===== src/rtl/rat_add_arb.sv =====
// Round-robin arbiter sharing one rational-addition datapath (s = l + r) among NREQ requesters.
// Equal denominators finish in one step, unequal ones cross-multiply in two.
module rat_add_arb #(
    parameter int unsigned WIDTH = 32,
    parameter int unsigned NREQ  = 4,
    parameter int unsigned IDW   = 2
) (
    input  logic                    clk,
    input  logic                    rst,
    input  logic [NREQ-1:0]         req_valid,
    output logic [NREQ-1:0]         req_ready,
    input  logic [NREQ*WIDTH-1:0]   req_l_num,
    input  logic [NREQ*WIDTH-1:0]   req_l_den,
    input  logic [NREQ*WIDTH-1:0]   req_r_num,
    input  logic [NREQ*WIDTH-1:0]   req_r_den,
    output logic                    resp_valid,
    input  logic                    resp_ready,
    output logic [IDW-1:0]          resp_id,
    output logic [WIDTH-1:0]        resp_num,
    output logic [WIDTH-1:0]        resp_den,
    output logic                    resp_err,
    output logic                    busy
);

    localparam logic [1:0] IDLE  = 2'd0;
    localparam logic [1:0] CALC1 = 2'd1;
    localparam logic [1:0] CALC2 = 2'd2;
    localparam logic [1:0] RESP  = 2'd3;

    localparam int unsigned XW = IDW + 1;
    localparam logic [XW-1:0] NREQ_X = XW'(NREQ);

    logic [1:0]          state;
    logic [1:0]          state_nxt;
    logic [IDW-1:0]      ptr;
    logic [IDW-1:0]      ptr_nxt;
    logic [IDW-1:0]      gnt;
    logic                gnt_found;
    logic [2*NREQ-1:0]   rot;
    logic [XW-1:0]       off;
    logic [XW-1:0]       gsum;
    logic [XW-1:0]       psum;
    logic                accept;

    logic [WIDTH-1:0]    l_num, l_den, r_num, r_den;
    logic [WIDTH-1:0]    t1, t2, t3;
    logic [WIDTH-1:0]    sel_l_num, sel_l_den, sel_r_num, sel_r_den;

    // Rotate requests so bit 0 is the pointer position, then take the first set bit.
    always_comb begin
        rot       = {req_valid, req_valid} >> ptr;
        gnt_found = 1'b0;
        off       = '0;
        for (int unsigned k = 0; k < NREQ; k++) begin
            if (!gnt_found && rot[k]) begin
                gnt_found = 1'b1;
                off       = XW'(k);
            end
        end
        gsum = {1'b0, ptr} + off;
        if (gsum >= NREQ_X) begin
            gsum = gsum - NREQ_X;
        end
        gnt  = gsum[IDW-1:0];
        psum = gsum + XW'(1);
        if (psum >= NREQ_X) begin
            psum = psum - NREQ_X;
        end
        ptr_nxt = psum[IDW-1:0];
    end

    // Operand select for the granted requester.
    always_comb begin
        sel_l_num = '0;
        sel_l_den = '0;
        sel_r_num = '0;
        sel_r_den = '0;
        for (int unsigned i = 0; i < NREQ; i++) begin
            if (gnt == IDW'(i)) begin
                sel_l_num = req_l_num[i*WIDTH +: WIDTH];
                sel_l_den = req_l_den[i*WIDTH +: WIDTH];
                sel_r_num = req_r_num[i*WIDTH +: WIDTH];
                sel_r_den = req_r_den[i*WIDTH +: WIDTH];
            end
        end
    end

    assign accept = (state == IDLE) && gnt_found;

    always_comb begin
        req_ready = '0;
        if (accept && !rst) begin
            req_ready = NREQ'(1) << gnt;
        end
    end

    always_ff @(posedge clk) begin
        if (rst) begin
            state <= IDLE;
        end else begin
            state <= state_nxt;
        end
    end

    always_comb begin
        state_nxt = state;
        case (state)
            IDLE: begin
                if (accept) begin
                    state_nxt = CALC1;
                end
            end
            CALC1: begin
                if ((l_den == '0) || (r_den == '0) || (l_den == r_den)) begin
                    state_nxt = RESP;
                end else begin
                    state_nxt = CALC2;
                end
            end
            CALC2: state_nxt = RESP;
            RESP: begin
                if (resp_ready) begin
                    state_nxt = IDLE;
                end
            end
            default: state_nxt = IDLE;
        endcase
    end

    // Operand capture, arithmetic steps and the held response registers.
    always_ff @(posedge clk) begin
        if (rst) begin
            ptr      <= '0;
            l_num    <= '0;
            l_den    <= '0;
            r_num    <= '0;
            r_den    <= '0;
            t1       <= '0;
            t2       <= '0;
            t3       <= '0;
            resp_id  <= '0;
            resp_num <= '0;
            resp_den <= '0;
            resp_err <= 1'b0;
        end else begin
            case (state)
                IDLE: begin
                    if (accept) begin
                        l_num   <= sel_l_num;
                        l_den   <= sel_l_den;
                        r_num   <= sel_r_num;
                        r_den   <= sel_r_den;
                        resp_id <= gnt;
                        ptr     <= ptr_nxt;
                    end
                end
                CALC1: begin
                    if ((l_den == '0) || (r_den == '0)) begin
                        resp_num <= '0;
                        resp_den <= '0;
                        resp_err <= 1'b1;
                    end else if (l_den == r_den) begin
                        resp_num <= l_num + r_num;
                        resp_den <= l_den;
                        resp_err <= 1'b0;
                    end else begin
                        t1 <= l_num * r_den;
                        t2 <= r_num * l_den;
                        t3 <= l_den * r_den;
                    end
                end
                CALC2: begin
                    resp_num <= t1 + t2;
                    resp_den <= t3;
                    resp_err <= 1'b0;
                end
                default: ;
            endcase
        end
    end

    assign resp_valid = (state == RESP);
    assign busy       = (state != IDLE);

endmodule


===== config.mk =====
export PLATFORM = ihp-sg13g2
export DESIGN_NAME = rat_add_arb
export DESIGN_NICKNAME = d
export VERILOG_FILES = /design/src/rtl/rat_add_arb.sv
export SDC_FILE = /design/constraint.sdc
export NUM_CORES = 2
export LEC_CHECK = 0
export BUFFER_PORTS_ARGS = -buffer_cell sg13g2_buf_2
export CORE_ASPECT_RATIO = 0.75
export CORE_MARGIN = 17
export CORE_UTILIZATION = 66
export CTS_CLUSTER_SIZE = 7
export DETAILED_ROUTE_END_ITERATION = 6
export PLACE_DENSITY = 0.85
export SYNTH_ARGS = -nofsm -noshare
export SYNTH_HDL_FRONTEND = slang
export SYNTH_SLANG_ARGS = --single-unit
export TNS_END_PERCENT = 5

===== constraint.sdc =====
create_clock -name clk -period 6.2 [get_ports clk]
set_input_delay 0.62 -clock clk [delete_from_list [all_inputs] [get_ports clk]]
set_output_delay 0.62 -clock clk [all_outputs]
set_load 0.02 [all_outputs]

==> metrics.md <==
| Metric | Value |
|---|---|
| Wirelength, routed | 397000 µm |
| Yosys cell types | 40 |
| Placed cell count | 13494 |
| Final-stage net count | 14096 |
| Status | complete, no violations |
| Final Cell Area | 148000 µm² |
| GRT Total Usage | 19.4% |
| Top-level I/O count | 592 |
| P_leak | 4980 nW |
| First-pass GRT wire length | 583000 µm |
| Worst slew pin tran | 0.900 ns |
| Max-slew violations | 0 |
| Hold Startpoint | t2[31]$_SDFFE_PP0P_ |
| Peak supply drop | 10.2 mV |
| Mapped cell area | 144000 µm² |
| Die extent in x | 574 µm |
| Antenna viol nets, final | 0 |
| # Taps | 0 |
| Final Hold Viols | 0 |
| Area of placed instances | 146000 µm² |
| Hold path cells | 2 |
| Max Fclk | 0.168 GHz |
| Final core utilization | 68.7% |
| Sinks on Clock Net | 295 |
| Clock Path Buffers | 3 |
| Multi-input logic area | 115000 µm² |
| Placer Congestion | 0.642 |
| Drt drc | 0 |
| Period utilization | 96.1% |
| Area grow syn2layout | 2.87% |
| Hold Path Class | register to register |
| Largest net degree at the start of global routing | 9 |
| Max-fanout violation count | 0 |
| Vias in the first global route | 81449 |
| Clock skew | 0.0205 ns |
| Crit Path Class | register to register |
| WL/cell | 29.2 µm |
| RSZ-0062 raised after global routing | true |
| Clk slew on worst S/H paths | 0.03 ns |
| Initial Util | 66.8% |
| Metal4 Wirelength | 46900 µm |
| Post-DP HPWL | 341000 µm |
| Startpoint Class | register |
| Metal4 Track Usage GR | 2.70% |
| Ys flop type | dfrbpq_1 |
| DR iter-0 viols | 7945 |
| Clock latency at the later pin of the worst-skew pair | 0.31 ns |
| Share of cells above drive strength 1 | 5.32% |
| Share of Yosys cell area claimed by the top area cell type | 23.4% |
| IO Port Bufs | 591 |
| Final Non-Filler Cells | 13586 |
| R2R Path End | t3[30]$_SDFFE_PP0P_ |
| Hold_buf cts | 0 |
| WP data arrival | 6.15 ns |
| Die height | 439 µm |
| GRT Metal2 Usage | 44.0% |
| Largest stage delay, worst path | 0.33 ns |
| Core Box Area | 216000 µm² |
| Initial antenna violation count | 0 |
| Final worst path period need | 5.96 ns |
| Wire length on Metal2 | 170000 µm |
| Total gr overflow | 0 |
| Synth Register Bits | 295 |
| # Max-Cap Violations | 0 |
| Vias per inst | 6.57 |
| Gr busiest metal | Metal2 |
| H-tree depth | 3 |
| Filler Cell Count | 11247 |
| Flop-to-flop setup slack | 0.24 ns |
| Metal3 global-route usage | 31.9% |
| Vias | 89313 |
| CP Buf/Inv Count | 2 |
| # setup viols final | 0 |
| Critical Path RT | 6.39 ns |
| Metal3 wire length | 176000 µm |
| Root Buffer | buf_16 |
| Row count | 106 |
| Syn Inst Count | 13083 |
| Syn_area_per_cell | 11.0 µm² |
| Reg2Reg Launch Point | r_den[3]$_SDFFE_PP0P_ |
| CTS buffer count | 52 |
| Die footprint | 252000 µm² |
| Crit end category | register |
| FF/Latch Area | 14500 µm² |
| Slew headroom | 64.1% |
| TritonCTS clock tree | done |
| Tot Pwr | 29.7 mW |
| Top post-synthesis cells by area | xnor2_1, nand2_1, dfrbpq_1 |
| Register area share after synthesis | 10.0% |
| Cell with the largest stage delay on the worst path | dfrbpq_1 |
| Crit path max fanout | 8 |
| Delay-heaviest family, CP | compound AO/OA/AOI/OAI gates |
| Hold path endpoint | t2[31]$_SDFFE_PP0P_ |
| Synth warn | 1 |
| Crit path from | r_den[3]$_SDFFE_PP0P_ |
| P per Cell Area | 200 nW/µm² |
| Cell taking the most area after synthesis | xnor2_1 |
| Worst r2r path cells | 35 |
| Pre-Repair DR Iteration Count | 6 |
## metrics by stage
step | setup WS (ns) | setup TNS, ns | hold WS (ns)
CTS | 0.182 | 0 | 0.309
floorplan | 1.36 | 0 | 0.274
global placement | 0.418 | 0 | 0.294
finish | 0.239 | 0 | 0.311
detailed placement | 0.220 | 0 | 0.300
global route | -0.123 | -0.532 | 0.320
## what timing repair did
| item | 4_1_cts | 5_1_grt |
|---|---|---|
| hold endpoints to repair | 0 | 0 |
| gates resized for setup | 0 | 6 |
| setup buffers | 0 | 29 |
| endpoints found under the setup margin | 0 | 16 |
## how the worst max path moves through the flow
| stage | to | slack [ns] | cells after the start |
|---|---|---|---|
| final | t3[30]$_SDFFE_PP0P_ | 0.24 | 35 |
| after global routing | t1[31]$_SDFFE_PP0P_ | -0.12 | 36 |
| after CTS | resp_num[31]$_SDFFE_PP0P_ | 0.18 | 36 |
| after detailed placement | resp_num[31]$_SDFFE_PP0P_ | 0.22 | 36 |
| after global placement | t1[31]$_SDFFE_PP0P_ | 0.42 | 35 |
| after floorplan | t2[30]$_SDFFE_PP0P_ | 1.36 | 44 |
## metal layers
metal	vias to the layer above	part of all wire [%]
Metal1	42971	-
Metal2	39847	43
Metal3	6237	44
Metal4	258	12
Metal5	-	1.0
## cell type report
cell class	count	area share, %
antenna	4	0.0147
clock buffer	58	1.77
clock inverter	1	0.00367
inverter	396	1.45
multi-input combinational	11014	77.4
sequential	295	9.73
tie	295	1.44
timing repair buffer	1523	8.21
## worst register-to-register path: cells and delay by family (launching register included)
family          cells  stage delay (ns)
xor+xnor            7             1.36
mux                 1             0.30
simple gates       11             1.30
compound gates     14             2.18
buf+inv             2             0.39
flops               1             0.33
## power breakdown
group / switching (mW) / internal, mW
Combinational: 14.5 / 9.55
Clock: 0.724 / 1.36
Sequential: 0.444 / 3.11
Total: 15.6 / 14.0
## cells in the mapped netlist, types with 155 or more instances
master,number
a21o_1,186
a21oi_1,712
a221oi_1,339
a22oi_1,190
and2_1,420
buf_1,1037
buf_2,155
dfrbpq_1,295
inv_1,394
mux2_1,170
nand2_1,2440
nand2b_1,227
nor2_1,1134
nor2b_1,211
o21ai_1,1083
or2_1,397
xnor2_1,2323
xor2_1,643
## state kept, by name, indices dropped and copies added, names as in the netlist
| name | flops |
|---|---|
| l_den | 32 |
| l_num | 32 |
| ptr | 2 |
| r_den | 32 |
| r_num | 32 |
| resp_den | 32 |
| resp_err | 1 |
| resp_id | 2 |
| resp_num | 32 |
| state | 2 |
| t1 | 32 |
| t2 | 32 |
| t3 | 32 |
## cell usage in the layout (no fill, tap or decap), types with 26 or more instances in the layout
master,synthesis,final
a21oi_1,712,712
nor4_1,39,37
o21ai_1,1083,1083
xnor2_1,2323,2323
buf_1,1037,900
dfrbpq_1,295,295
a221oi_1,339,339
a21o_1,186,186
nand2_1,2440,2440
nor3_1,115,114
tiehi,1,295
nand4_1,121,121
and2_1,420,420
mux2_1,170,170
inv_1,394,395
a22oi_1,190,190
nand3_1,131,131
xor2_1,643,643
buf_2,155,621
nand3b_1,26,26
or2_1,397,397
buf_16,20,58
nand2b_1,227,227
nor2b_1,211,211
nor2_1,1134,1134
## cells by family (layout without fill, tap and decap cells)
family	Yosys count	count (layout)	share of synthesized area [%]
other cells	1	299	0.00503
flops	295	295	10.0
buf+inv	1773	1978	10.4
xor+xnor	2966	2966	29.8
compound gates	2526	2526	17.9
mux	170	170	2.14
simple gates	5352	5352	29.7
Power figures use the tool's default switching activity.
